$ cat config.mk
export PLATFORM = asap7
export DESIGN_NAME = core_issue_ctrl
export DESIGN_NICKNAME = d
export VERILOG_FILES = /design/src/rtl/core_issue_pkg.sv /design/src/rtl/core_scoreboard.sv /design/src/rtl/core_issue_ctrl.sv
export SDC_FILE = /design/constraint.sdc
export NUM_CORES = 1
export LEC_CHECK = 0
export BUFFER_PORTS_ARGS = -buffer_cell BUFx2_ASAP7_75t_R
export CAP_MARGIN = 15
export CORE_MARGIN = 1
export CORE_UTILIZATION = 45
export CORNER = TC
export CTS_CLUSTER_DIAMETER = 40
export DETAILED_ROUTE_END_ITERATION = 6
export GPL_ROUTABILITY_DRIVEN = 1
export HOLD_SLACK_MARGIN = 10.0
export PLACE_DENSITY_LB_ADDON = 0.12
export SLEW_MARGIN = 20
export SYNTH_ARGS = -nofsm -noshare
export SYNTH_HDL_FRONTEND = slang
export SYNTH_SLANG_ARGS = --single-unit
$ cat constraint.sdc
# times in ps, capacitances in fF
create_clock -name CLK -period 420 [get_ports CLK]
set_clock_uncertainty 5 [all_clocks]
set_input_delay 21 -clock CLK [delete_from_list [all_inputs] [get_ports CLK]]
set_output_delay 21 -clock CLK [all_outputs]
set_load 2 [all_outputs]
$ cat src/rtl/core_issue_pkg.sv
// Shared types and constants for the in-order issue controller: instruction
// class encodings, FSM state encoding and scoreboard indexing helpers.
package core_issue_pkg;

    localparam int NUM_REGS = 32;
    localparam int SB_IDX_W = 6;
    localparam int SB_SIZE  = 2 * NUM_REGS;

    typedef enum logic [2:0] {
        CLS_ALU        = 3'd0,
        CLS_LOAD       = 3'd1,
        CLS_STORE      = 3'd2,
        CLS_BRANCH     = 3'd3,
        CLS_FPU_MULTI  = 3'd4,
        CLS_FPU_SINGLE = 3'd5,
        CLS_IO         = 3'd6
    } dec_class_e;

    typedef enum logic {
        ST_RUN     = 1'b0,
        ST_WAIT_BR = 1'b1
    } issue_state_e;

    // Scoreboard bit for a register: FP file occupies the upper half.
    function automatic logic [SB_IDX_W-1:0] sb_idx(input logic fp, input logic [4:0] r);
        return {fp, r};
    endfunction

    function automatic logic uses_rs2(input logic [2:0] cls);
        return (cls == CLS_STORE) || (cls == CLS_BRANCH) ||
               (cls == CLS_FPU_MULTI) || (cls == CLS_FPU_SINGLE);
    endfunction

    function automatic logic uses_mem(input logic [2:0] cls);
        return (cls == CLS_LOAD) || (cls == CLS_STORE) || (cls == CLS_IO);
    endfunction

endpackage

$ cat src/rtl/core_scoreboard.sv
// 64-entry pending-write scoreboard (32 integer + 32 FP registers) with one
// set port, one clear port and three read ports. Set wins over clear.
module core_scoreboard
    import core_issue_pkg::*;
(
    input  logic       CLK,
    input  logic       RST_N,
    input  logic       i_set_en,
    input  logic       i_set_fp,
    input  logic [4:0] i_set_rd,
    input  logic       i_clr_en,
    input  logic       i_clr_fp,
    input  logic [4:0] i_clr_rd,
    input  logic       i_rs1_fp,
    input  logic [4:0] i_rs1,
    input  logic       i_rs2_fp,
    input  logic [4:0] i_rs2,
    input  logic       i_rd_fp,
    input  logic [4:0] i_rd,
    output logic       o_rs1_pend,
    output logic       o_rs2_pend,
    output logic       o_rd_pend
);

    logic [SB_SIZE-1:0] r_pend;
    logic [SB_SIZE-1:0] w_set_mask;
    logic [SB_SIZE-1:0] w_clr_mask;

    always_comb begin
        // NOTE: every comb output gets a default first so no path leaves it unassigned (no latch).
        w_set_mask = '0;
        w_clr_mask = '0;
        // Integer x0 is never marked, so its bit always reads clear.
        if (i_set_en && (i_set_fp || (i_set_rd != 5'd0)))
            w_set_mask[sb_idx(i_set_fp, i_set_rd)] = 1'b1;
        if (i_clr_en)
            w_clr_mask[sb_idx(i_clr_fp, i_clr_rd)] = 1'b1;
    end

    // NOTE: the pending vector must be reset; stale bits after reset would block issue forever.
    always_ff @(posedge CLK) begin
        if (!RST_N)
            r_pend <= '0;
        else
            // NOTE: sequential state uses non-blocking assignment only.
            r_pend <= (r_pend & ~w_clr_mask) | w_set_mask;
    end

    assign o_rs1_pend = r_pend[sb_idx(i_rs1_fp, i_rs1)];
    assign o_rs2_pend = r_pend[sb_idx(i_rs2_fp, i_rs2)];
    assign o_rd_pend  = r_pend[sb_idx(i_rd_fp,  i_rd)];

endmodule

$ cat src/rtl/core_issue_ctrl.sv
// In-order issue controller: hazard checks against the scoreboard, FPU busy
// tracking, branch-resolution hold with registered flush, stall counter.
module core_issue_ctrl
    import core_issue_pkg::*;
(
    input  logic        CLK,
    input  logic        RST_N,
    input  logic        DEC_VALID,
    output logic        DEC_READY,
    input  logic [2:0]  DEC_CLASS,
    input  logic [4:0]  DEC_RD,
    input  logic [4:0]  DEC_RS1,
    input  logic [4:0]  DEC_RS2,
    input  logic        DEC_RD_FP,
    input  logic        DEC_RS1_FP,
    input  logic        DEC_RS2_FP,
    input  logic        DEC_WRITES_RD,
    input  logic        MEM_READY,
    input  logic        FPU_DONE,
    input  logic        BR_RESOLVED,
    input  logic        BR_TAKEN,
    input  logic        WB_VALID,
    input  logic [4:0]  WB_RD,
    input  logic        WB_FP,
    output logic        FLUSH,
    output logic [31:0] STALL_CNT
);

    issue_state_e r_state;
    issue_state_e w_next_state;
    logic         r_fpu_busy;
    logic         r_flush;
    logic [31:0]  r_stall_cnt;
    logic         w_rs1_pend;
    logic         w_rs2_pend;
    logic         w_rd_pend;
    logic         w_raw;
    logic         w_waw;
    logic         w_struct;
    logic         w_issue;

    core_scoreboard u_scoreboard (
        .CLK        (CLK),
        .RST_N      (RST_N),
        .i_set_en   (w_issue & DEC_WRITES_RD),
        .i_set_fp   (DEC_RD_FP),
        .i_set_rd   (DEC_RD),
        .i_clr_en   (WB_VALID),
        .i_clr_fp   (WB_FP),
        .i_clr_rd   (WB_RD),
        .i_rs1_fp   (DEC_RS1_FP),
        .i_rs1      (DEC_RS1),
        .i_rs2_fp   (DEC_RS2_FP),
        .i_rs2      (DEC_RS2),
        .i_rd_fp    (DEC_RD_FP),
        .i_rd       (DEC_RD),
        .o_rs1_pend (w_rs1_pend),
        .o_rs2_pend (w_rs2_pend),
        .o_rd_pend  (w_rd_pend)
    );

    assign w_raw    = w_rs1_pend | (uses_rs2(DEC_CLASS) & w_rs2_pend);
    assign w_waw    = DEC_WRITES_RD & w_rd_pend;
    assign w_struct = (uses_mem(DEC_CLASS) & ~MEM_READY) |
                      ((DEC_CLASS == CLS_FPU_MULTI) & r_fpu_busy);

    always_ff @(posedge CLK) begin
        if (!RST_N)
            r_state <= ST_RUN;
        else
            r_state <= w_next_state;
    end

    always_comb begin
        w_next_state = r_state;
        case (r_state)
            ST_RUN:     if (w_issue && (DEC_CLASS == CLS_BRANCH)) w_next_state = ST_WAIT_BR;
            ST_WAIT_BR: if (BR_RESOLVED) w_next_state = ST_RUN;
            default:    w_next_state = ST_RUN;
        endcase
    end

    // Issue is blocked in reset, outside RUN and during the flush cycle.
    always_comb begin
        w_issue = 1'b0;
        if (RST_N && (r_state == ST_RUN) && !r_flush)
            w_issue = DEC_VALID & ~w_raw & ~w_waw & ~w_struct;
    end

    always_ff @(posedge CLK) begin
        if (!RST_N) begin
            r_fpu_busy  <= 1'b0;
            r_flush     <= 1'b0;
            r_stall_cnt <= '0;
        end else begin
            // A new FPU_MULTI issue outranks a simultaneous completion.
            r_fpu_busy <= (w_issue && (DEC_CLASS == CLS_FPU_MULTI)) || (r_fpu_busy && !FPU_DONE);
            r_flush    <= (r_state == ST_WAIT_BR) && BR_RESOLVED && BR_TAKEN;
            if (DEC_VALID && !w_issue)
                r_stall_cnt <= r_stall_cnt + 32'd1;
        end
    end

    assign DEC_READY = w_issue;
    assign FLUSH     = r_flush;
    assign STALL_CNT = r_stall_cnt;

endmodule

## Word-level counts from Yosys, hierarchy flattened

Cells that the tools add are included.

| storage, ports and cells | value |
|---|---|
| register bits | 99 |
| latch bits | 0 |
| memory bits (writable) | 0 |
| bits in read-only memories | 0 |
| bits of input ports | 36 |
| output and inout bits | 34 |
| logic and storage cells | 74 |
| memories kept | 0 |

| cells by class | value |
|---|---|
| $add $sub $neg | 1 |
| multipliers | 0 |
| div/mod/pow operators | 0 |
| order comparisons | 6 |
| eq/ne operators | 6 |
| shift-type cells | 0 |
| muxes and demuxes | 16 |
| bitwise gates (word level) | 18 |
| reductions and logical operators | 22 |

Operators by type and width:

| kind | number |
|---|---|
| $mux W64 | 2 |
| $and A64 B64 Y64 | 1 |
| $not A64 Y64 | 1 |
| $or A64 B64 Y64 | 1 |
| $add A32 B1 Y32 const B | 1 |
| $lt A6 B7 Y1 const B | 4 |
| $bmux W1 S6 | 3 |
| $demux W1 S6 | 2 |
| $ge A6 B1 Y1 const B | 2 |
| $logic_and A1 B1 Y1 | 11 |
| $eq A3 B3 Y1 const B | 3 |
| $and A1 B1 Y1 | 8 |
| $mux W1 | 8 |
| $logic_or A1 B1 Y1 | 7 |
| $eq A3 B2 Y1 const B | 2 |
| $not A1 Y1 | 5 |
| $reduce_bool A5 Y1 | 1 |
| $eq A3 B1 Y1 const B | 1 |
| $logic_not A1 Y1 | 3 |
| $or A1 B1 Y1 | 2 |
| $pmux W1 S2 | 1 |

## Logic depth before layout (Yosys ltp)

Gate-level depths: netlist of run 1.

| depth | value |
|---|---|
| depth in word-level cells | 15 |
| gate-level depth with buffers | 13 |
| gate-level depth less buffers | 9 |

## By module

A second synthesis of run 1 with hierarchy kept.

| second synthesis, totals | value |
|---|---|
| cell total of the unflattened synthesis | 924 |
| area total of the unflattened synthesis | 104.801 µm² |

By module, submodules not included:

| module | instances | cells each | area an instance (µm²) | seq. area each (µm²) |
|---|---|---|---|---|
| core_scoreboard | 1 | 673 | 74.766 | 18.662 |
| core_issue_ctrl | 1 | 251 | 30.035 | 10.206 |

## Worst setup path before layout of run 1

OpenSTA, ideal clock, no wires.

| timing path | value |
|---|---|
| path kind | register to register |
| from | register r_stall_cnt[3] (netlist: STALL_CNT[3]) |
| to | register r_stall_cnt[30] (netlist: STALL_CNT[30]) |
| setup time | 20.1 ps |
| arrival | 441.1 ps |
| required time | 394.9 ps |
| path slack | -46.3 ps |
| cell stages (with the launch flop) | 10 |
| buffers on the path | 0 |
| period minus slack after synthesis | 466.3 ps |
| cells stage by stage | DFFHQNx1 -> OR5x1 -> OR5x1 -> OR3x1 -> OR4x2 -> OR2x2 -> OR5x1 -> AOI21x1 -> AND4x1 -> OA211x2 |

| on the way | value |
|---|---|
| cells in the longest elaborated chain, start to end | 1 |

Ends and longest elaborated chain:

| item | line | text |
|---|---|---|
| from (decl) | core_issue_ctrl.sv:33 | `logic [31:0] r_stall_cnt;` |
| from (signal assigned) | core_issue_ctrl.sv:100 | `r_stall_cnt <= r_stall_cnt + 32'd1;` |
| $add A32 B1 Y32 | core_issue_ctrl.sv:100 |  |

Every way passes these cells.
A chain may end at the register's enable or synchronous reset.

## Final worst setup path of run 1

| timing path | value |
|---|---|
| from | register r_stall_cnt[1] (netlist: STALL_CNT[1]) |
| to | register r_stall_cnt[28] (netlist: STALL_CNT[28]) |

Same word-level chain as after synthesis.

==> results of run 1 <==
==> metrics by stage <==
step / TNS (ps) / util / instances
floorplan: -168.5 / - / 914
global placement: -8.228 / 0.5173 / 1126
detailed placement: -20.13 / 0.5173 / 1126
CTS: -7.075 / 0.5356 / 1160
global route: -72.28 / 0.5388 / 1164
finish: -15.21 / 0.5388 / 1164
==> critical path, stage by stage (launching register included) <==
cell      delay (ps)
DFFHQNx1          57
OR5x1             53
OR5x1             53
OR3x1             34
OR4x2             47
OR2x2             26
OR5x1             41
AOI21x1           35
BUFx3             29
NAND2x1           10
OA211x2           36
==> logic make-up (layout without fill, tap and decap cells) <==
kind of cell              Yosys count  count (layout)  share of synthesized area
AOI/OAI and AO/OA                 283             283                     0.3093
xor gates and xnor gates            3               3                   0.004659
buffers and inverters             173             313                    0.09219
DFF                                99              99                     0.2795
and+or+nand+nor                   356             356                     0.3143
==> what timing repair did <==
item                                    CTS  global route
endpoints found under the setup margin    6             8
gates resized for setup                   0             2
pin swaps                                 2             3
hold buffers                             17             0
setup buffers                             1             4
endpoints found under the hold margin     4             0
==> sequential cells by signal, summed over array words and instances (netlist names) <==
name,cells
r_state,1
u_scoreboard.r_pend,64
STALL_CNT,32
r_fpu_busy,1
FLUSH,1
==> area by class of cell <==
cell class                 instances  area, µm²
clock buffer                      13      2.304
fill                            1292      103.6
clock inverter                     3     0.4957
multi-input combinational        642      65.11
tap                              110      3.208
timing repair buffer             190      16.30
inverter                         107      4.680
sequential                        99      28.87
==> path summary, 6_finish.rpt <==
path | start | to
setup reg to reg | STALL_CNT[1] | STALL_CNT[28]
hold / removal | DEC_CLASS[0] | r_state
setup / recovery | STALL_CNT[1] | STALL_CNT[28]
hold reg to reg | u_scoreboard.r_pend[0] | u_scoreboard.r_pend[0]
==> cell usage after synthesis, drive strengths merged, types with 12 or more instances <==
cell type | count | share of area
INV | 107 | 0.045
DFFHQN | 99 | 0.28
AND3 | 92 | 0.078
OA21 | 75 | 0.074
NAND2 | 70 | 0.059
BUF | 66 | 0.047
AOI21 | 56 | 0.063
AO21 | 50 | 0.043
OA211 | 47 | 0.053
OR3 | 46 | 0.039
NOR2 | 39 | 0.033
AND2 | 30 | 0.025
OR4 | 28 | 0.028
AND4 | 24 | 0.024
OR2 | 16 | 0.014
OAI21 | 13 | 0.015
AO32 | 12 | 0.014
==> per-layer routing <==
layer / GRT usage / share of wire
M2: 0.2890 / 0.43
M3: 0.2055 / 0.44
M4: 0.02728 / 0.11
M5: 0.02239 / 0.017
M6: 0 / 0
M7: 0 / 0
==> where the power goes <==
group | internal [mW] | switching (mW) | leakage [nW]
combinational | 0.0368 | 0.0608 | 98.0
clock | 0.117 | 0.104 | 3.71
sequential | 0.278 | 0.000626 | 21.7
total | 0.432 | 0.165 | 123
==> out/metrics.yaml, run 1 <==
status:
  status: "complete, but fails checks"
  violations: "negative setup slack"
critical_path:
  required_ps: 482
  cp-end-kind: "register"
  criticalPathCategory: "register to register"
  path_max_fanout: 8
  reg2reg_depth: 10
  r2r_slack_ps: -8
  crit_arrival_ps: 491
  cp-start-kind: "register"
sta:
  drv_slew: 0
  min_period_ps: 428.2
  finalHoldViolCount: 0
  slew_headroom: 0.3670
  fin_ws_ps: -8.243
  fmax_mhz: 2335
  fin_crit_sh: 1.020
  setup_violations: 2
  rsz0062_at_grt: "yes"
  tightest_slew_ps: 202.6
  whs_ps: 17.06
finish:
  diodes: 0
  nets: 1085
  layout-area-overhead-vs-synth_pct: 17.14
  layout_common_cells: "107 x INVx1, 99 x DFFHQNx1, 92 x AND3x1"
  final_common_cell: "INVx1"
  drive_above_1_share: 0.3672
  stdcell_area_um2: 121.0
floorplanning:
  start_util: 0.4599
  ioPinCount: 70
  dieArea_um2: 294.1
  rows: 55
  core-area_um2: 224.5
  die_w_um: 17.15
  die_h_um: 17.15
min_path:
  min_path_type: "input pin to register"
  holdPathStages: 5
synth:
  yosys_warnings: 1
  ys_ff_latch: 99
  synth_nets: 950
  synth_top_flop_cell: "DFFHQNx1"
  ys_types: 34
  async_flop_share: 0
  netlist_area_um2: 103.3
  avgSynthCellArea_um2: 0.1130
  syn_inst: 914
  ys_seq_area_frac: 0.2795
power:
  max-vdd-ir-drop_mv: 1.895
  p_per_area_nw_per_um2: 4935
  power_uw: 596.9
  p_leak_nw: 123.4
placed_design:
  placed_cell_area_um2: 116.1
  gp_congestion: 0.6330
  port_buffers: 69
  pre_cts_ws_ps: -11.39
  dp_hpwl_um: 2131
clocking:
  clkTransAtPathRegs_ps: 33
  clock-sinks: 99
  htreeDepth: 3
  clockBufferDepth: 2
  clock-root-buffer: "BUFx4"
  cts_tree: "built"
  cts_inserted_buffers: 9
  clock_latency_ps: 69
detailed_routing:
  firstDrtPassIters: 4
  vias_per_cell: 7.692
  routed_wl_um: 2789
  num_vias: 8953
  drtIter0Drc: 241
  post_drt_wl_per_cell_um: 2.396
  drc: 0
  antenna_left: 0
  wl_m4_um: 293
  wl_m3_um: 1237
  wl_m2_um: 1209
job:
  maxCapViolations: 0
grt:
  grt_pass1_vias: 7755
  grt_usage: 0.1115
  grt_overflow_total: 0
  grt_pass1_wl_um: 4198
  grt_max_degree: 101
Note: power is estimated with default switching activity, not from simulation.
==> inputs of run 2 (changes only) <==
--- a/config.mk
+++ b/config.mk
@@ -10,6 +10,7 @@
 export CORE_MARGIN = 1
 export CORE_UTILIZATION = 45
 export CORNER = TC
+export CTS_BUF_LIST = BUFx16f_ASAP7_75t_R
 export CTS_CLUSTER_DIAMETER = 40
 export DETAILED_ROUTE_END_ITERATION = 6
 export GPL_ROUTABILITY_DRIVEN = 1
==> run 2 against run 1 <==
- the flow still finishes with violations (negative setup slack)
- core utilization barely moved
- sequential power up 1%
- critical path depth decreased by 1
- sequential share of layout area hardly changed
- clock-buffer cell count down 1
- sequential cell count stayed put
- critical path type unchanged
- highest routed layer unchanged
==> out/metrics.yaml, run 2 (synthesized netlist as in run 1, its figures left out) <==
status:
  status: "complete, but fails checks"  # unchanged
  violations: "negative setup slack"  # unchanged
grt:
  grt_usage: 0.1118  # was 0.1115
  grt_overflow_total: 0  # unchanged
  grt_pass1_wl_um: 4195  # was 4198 µm
  grt_max_degree: 101  # unchanged
  grt_pass1_vias: 7708  # was 7,755
finish:
  drive_above_1_share: 0.3551  # was 0.3672
  largest_reg_flops: 64  # unchanged
  largest-register: "u_scoreboard.r_pend"  # unchanged
  final-seq-area_um2: 28.87  # unchanged
  final_common_cell: "INVx1"  # unchanged
  stdcell_area_um2: 121.1  # was 121.0 µm²
  multi_input_area_um2: 64.88  # was 65.11 µm²
  nets: 1070  # was 1,085
  layout-area-overhead-vs-synth_pct: 17.22  # was 17.14%
  layout_common_cells: "108 x INVx1, 99 x DFFHQNx1, 92 x AND3x1"  # was 107 x INVx1, 99 x DFFHQNx1, 92 x AND3x1
  fillers: 1275  # was 1,292
  diodes: 0  # unchanged
  post-route-util: 0.5392  # was 0.5388
critical_path:
  required_ps: 451  # was 482 ps
  crit_arrival_ps: 456  # was 491 ps
  path_max_fanout: 8  # unchanged
  criticalPathCategory: "register to register"  # unchanged
  cp-end-kind: "register"  # unchanged
  cp-start-kind: "register"  # unchanged
clocking:
  clockBufferDepth: 2  # unchanged
  cts_tree: "built"  # unchanged
  clock_latency_ps: 50  # was 69 ps
  clock-root-buffer: "BUFx16f"  # was BUFx4
  htreeDepth: 3  # unchanged
  clkTransAtPathRegs_ps: 13  # was 33 ps
  cts_resized: 0  # unchanged
  cts_inserted_buffers: 9  # unchanged
  clock-sinks: 99  # unchanged
power:
  power_uw: 701.2  # was 596.9 µW
  p_per_area_nw_per_um2: 5792  # was 4935 nW/µm²
  max-vdd-ir-drop_mv: 2.431  # was 1.895 mV
  p_leak_nw: 123.9  # was 123.4 nW
floorplanning:
  dieArea_um2: 294.1  # unchanged
  die_w_um: 17.15  # unchanged
  rows: 55  # unchanged
  ioPinCount: 70  # unchanged
  core-area_um2: 224.5  # unchanged
  die_h_um: 17.15  # unchanged
  start_util: 0.4599  # unchanged
sta:
  drv_slew: 0  # unchanged
  setup_violations: 1  # was 2
  finalHoldViolCount: 0  # unchanged
  tightest_slew_ps: 204.2  # was 202.6 ps
  fmax_mhz: 2355  # was 2335 MHz
  min_period_ps: 424.6  # was 428.2 ps
  fin_crit_sh: 1.011  # was 1.020
  whs_ps: 15.92  # was 17.06 ps
  fin_ws_ps: -4.594  # was -8.243 ps
  slew_headroom: 0.3618  # was 0.3670
  fin_setup_tns_ps: -4.594  # was -15.21 ps
  rsz0062_at_grt: "yes"  # unchanged
detailed_routing:
  antenna_left: 0  # unchanged
  firstDrtPassIters: 6  # was 4
  num_vias: 8968  # was 8,953
  wl_m4_um: 290  # was 293 µm
  drc: 0  # unchanged
  vias_per_cell: 7.805  # was 7.692
  post_drt_wl_per_cell_um: 2.425  # was 2.396 µm
  wl_m2_um: 1203  # was 1209 µm
  top_layer: "M5"  # unchanged
  wl_m3_um: 1238  # was 1237 µm
  drtIter0Drc: 287  # was 241
  routed_wl_um: 2786  # was 2789 µm
min_path:
  min_path_type: "input pin to register"  # unchanged
placed_design:
  placed_cell_area_um2: 116.1  # unchanged
  port_buffers: 69  # unchanged
  gp_congestion: 0.6330  # unchanged
  dp_hpwl_um: 2131  # unchanged
job:
  maxCapViolations: 0  # unchanged
-- run 2: power breakdown --
group / total (mW) / internal [mW] / switching [mW]
Sequential: 0.283 / 0.283 / 0.000630
Clock: 0.322 / 0.201 / 0.121
Combinational: 0.0962 / 0.0357 / 0.0604
Total: 0.701 / 0.519 / 0.182
-- run 2: critical path, cell delays in order (launching register included) --
cell and delay (ps):
DFFHQNx1 52, OR5x1 53, OR5x1 53, OR3x1 34
OR4x2 47, OR2x2 26, OR5x1 41, AOI21x1 37
AND4x1 36, OA211x2 26
-- run 2: final timing paths --
check,from,endpoint,slack (ps),cells past startpoint
setup / recovery,STALL_CNT[1],STALL_CNT[30],-5,9
hold / removal,FPU_DONE,r_fpu_busy,16,4
setup reg to reg,STALL_CNT[1],STALL_CNT[30],-5,9
hold reg to reg,u_scoreboard.r_pend[0],u_scoreboard.r_pend[0],59,1
-- run 2: metal layers --
layer  up-vias  global-route usage
M1        3473                   -
M2        4825              0.2894
M3         608              0.2047
M4          62             0.02728
M5           0             0.02496
M6           0                   0
M7           -                   0
-- run 2: cell type report --
type / instances / share of cell area
multi-input cells: 642 / 0.5359
flip-flops and latches: 99 / 0.2385
repair buffers: 175 / 0.1242
inverters: 107 / 0.03866
clock buffers: 12 / 0.03180
well taps: 110 / 0.02650
clock inverters: 4 / 0.004456
-- run 2: through the flow --
step | cells | setup WS [ps]
floorplan | 914 | -38.88
global placement | 1126 | -8.228
detailed placement | 1126 | -11.39
CTS | 1148 | -5.413
global route | 1149 | -13.46
finish | 1149 | -4.594
-- run 2: timing repair --
action                     in CTS  in global routing
setup endpoints to repair       6                  7
hold buffers                    6                  0
pin swaps                       3                  2
hold endpoints to repair        3                  0
setup buffers                   0                  1
==> inputs of run 3 (changes only) <==
--- a/config.mk
+++ b/config.mk
@@ -8,7 +8,7 @@
 export BUFFER_PORTS_ARGS = -buffer_cell BUFx2_ASAP7_75t_R
 export CAP_MARGIN = 15
 export CORE_MARGIN = 1
-export CORE_UTILIZATION = 45
+export CORE_UTILIZATION = 46
 export CORNER = TC
 export CTS_BUF_LIST = BUFx16f_ASAP7_75t_R
 export CTS_CLUSTER_DIAMETER = 40
==> run 3 against run 2 <==
- non-clock buffer count fell by 8
- register-to-register slack got worse by 5 ps
- highest routed layer unchanged
- the flow still finishes with violations (negative setup slack)
- first-iteration DRC count rose by 12%
- fmax fell by 1.2%
==> out/metrics.yaml, run 3 (synthesized netlist as in run 1, its figures left out) <==
power:
  p_leak_nw: 121.8  # was 123.9 nW
  p_per_area_nw_per_um2: 5703  # was 5792 nW/µm²
  intPower_uw: 492.0  # was 519.3 µW
  clockPowerShare: 0.449  # was 0.459
  max-vdd-ir-drop_mv: 2.692  # was 2.431 mV
  combPwrFrac: 0.138  # was 0.137
  seqPwrFrac: 0.413  # was 0.404
  power_uw: 685.1  # was 701.2 µW
  sw_frac_of_total: 0.2817  # was 0.2593
  power.switching_uw: 193.0  # was 181.8 µW
sta:
  rsz0062_at_grt: "yes"  # unchanged
  slew_headroom: 0.2463  # was 0.3618
  finalHoldViolCount: 0  # unchanged
  min_period_ps: 429.7  # was 424.6 ps
  fmax_mhz: 2327  # was 2355 MHz
  fin_ws_ps: -9.733  # was -4.594 ps
  setup_violations: 7  # was 1
  drv_slew: 0  # unchanged
  fin_crit_sh: 1.023  # was 1.011
  fin_setup_tns_ps: -26.13  # was -4.594 ps
  tightest_slew_ps: 241.2  # was 204.2 ps
placed_design:
  gp_congestion: 0.5880  # was 0.6330
  dp_cells: 1117  # was 1,126
  port_buffers: 69  # unchanged
  dp_hpwl_um: 2131  # unchanged
  placed_cell_area_um2: 115.2  # was 116.1 µm²
critical_path:
  path_max_fanout: 8  # unchanged
  crit_slowest_cell: "DFFHQNx1"  # was OR5x1
  cp-end-kind: "register"  # unchanged
  crit_arrival_ps: 460  # was 456 ps
  path_cells: "OR5x1, OR5x1, OR3x1, OR4x2, OR2x2, OR5x1, AOI21x1, AND4x1, OA211x2"  # unchanged
  critPathTopFamily: "simple AND/OR/NAND/NOR gates"  # unchanged
  slowest_delay_ps: 53  # about the same
  path_buf_inv: 0  # unchanged
  cp-start-kind: "register"  # unchanged
  required_ps: 451  # about the same
  r2r_slack_ps: -10  # was -5 ps
  criticalPathCategory: "register to register"  # unchanged
  crit_top_cell: "OR5x1"  # unchanged
detailed_routing:
  wl_m4_um: 327  # was 290 µm
  num_vias: 8952  # was 8,968
  drtIter0Drc: 322  # was 287
  firstDrtPassIters: 4  # was 6
  wl_m3_um: 1217  # was 1238 µm
  vias_per_cell: 7.846  # was 7.805
  wl_m2_um: 1187  # was 1203 µm
  routed_wl_um: 2788  # was 2786 µm
  post_drt_wl_per_cell_um: 2.443  # was 2.425 µm
  antenna_left: 0  # unchanged
  drc: 0  # unchanged
status:
  status: "complete, but fails checks"  # unchanged
  violations: "negative setup slack"  # unchanged
finish:
  final_common_cell: "INVx1"  # unchanged
  nets: 1062  # was 1,070
  post-route-util: 0.5428  # was 0.5392
  largest_reg_flops: 64  # unchanged
  layout-area-overhead-vs-synth_pct: 16.33  # was 17.22%
  fillers: 1260  # was 1,275
  fin_cells: 1141  # was 1,149
  largest-register: "u_scoreboard.r_pend"  # unchanged
  layout_common_cells: "107 x INVx1, 99 x DFFHQNx1, 92 x AND3x1"  # was 108 x INVx1, 99 x DFFHQNx1, 92 x AND3x1
  stdcell_area_um2: 120.1  # was 121.1 µm²
  diodes: 0  # unchanged
  drive_above_1_share: 0.3511  # was 0.3551
job:
  maxCapViolations: 0  # unchanged
clocking:
  clock_latency_ps: 53  # was 50 ps
  cts_tree: "built"  # unchanged
  cts_inserted_buffers: 9  # unchanged
  clockBufferDepth: 2  # unchanged
  clkTransAtPathRegs_ps: 16  # was 13 ps
  cts_resized: 0  # unchanged
  clock-root-buffer: "BUFx16f"  # unchanged
  htreeDepth: 3  # unchanged
  clock-sinks: 99  # unchanged
grt:
  grt_usage: 0.1159  # was 0.1118
  grt_pass1_vias: 7640  # was 7,708
  grt_max_degree: 101  # unchanged
  grt_overflow_total: 0  # unchanged
  grt_pass1_wl_um: 4157  # was 4195 µm
floorplanning:
  die_w_um: 16.98  # was 17.15 µm
  start_util: 0.4666  # was 0.4599
  dieArea_um2: 288.4  # was 294.1 µm²
  rows: 55  # unchanged
  ioPinCount: 70  # unchanged
  core-area_um2: 221.3  # was 224.5 µm²
  die_h_um: 16.98  # was 17.15 µm
min_path:
  min_path_type: "input pin to register"  # unchanged
-- run 3: through the flow --
step	worst slack (ps)	hold slack, ps
2_1_floorplan	-38.88	19.56
3_3_place_gp	-13.71	38.08
3_5_place_dp	-16.66	38.46
4_1_cts	-4.480	12.85
5_1_grt	-18.85	13.17
6_report	-9.733	14.46
-- run 3: worst paths after layout --
check	depth (start not counted)	startpoint	to
worst max-delay path	9	STALL_CNT[4]	STALL_CNT[30]
worst min-delay path	4	FPU_DONE	r_fpu_busy
worst max register to register	9	STALL_CNT[4]	STALL_CNT[30]
worst min register to register	1	u_scoreboard.r_pend[0]	u_scoreboard.r_pend[0]
-- run 3: metal layers --
metal  share of wire  global-route usage
M7                 0                   0
M5             0.020             0.02436
M2              0.43              0.3021
M3              0.44              0.2074
M6                 0                   0
M4              0.12             0.03424
-- run 3: cell type report --
cell class	count	area, µm²	area share
tap	110	3.208	0.02670
timing repair buffer	167	14.16	0.1178
sequential	99	28.87	0.2403
clock inverter	6	1.137	0.009466
clock buffer	10	3.208	0.02670
inverter	107	4.680	0.03896
multi-input combinational	642	64.88	0.5400
-- run 3: timing repair --
item                                   4_1_cts  5_1_grt
endpoints found under the hold margin        3        0
pin swaps                                    2        0
setup endpoints to repair                    7        7
hold buffers                                 6        0
setup buffers                                1        1
-- run 3: worst register-to-register path, stage by stage, from the launching register on --
cell,delay (ps)
DFFHQNx1,53
OR5x1,52
OR5x1,52
OR3x1,34
OR4x2,47
OR2x2,26
OR5x1,41
AOI21x1,39
AND4x1,37
OA211x2,26
-- run 3: power groups by stage --
stage / Combinational [mW] / Clock (mW) / Sequential (mW)
after floorplan: 0.0677 / 0 / 0.292
after global placement: 0.0935 / 0 / 0.291
after detailed placement: 0.0934 / 0 / 0.291
after CTS: 0.0943 / 0.308 / 0.283
after global routing: 0.0988 / 0.316 / 0.282
final: 0.0947 / 0.308 / 0.283
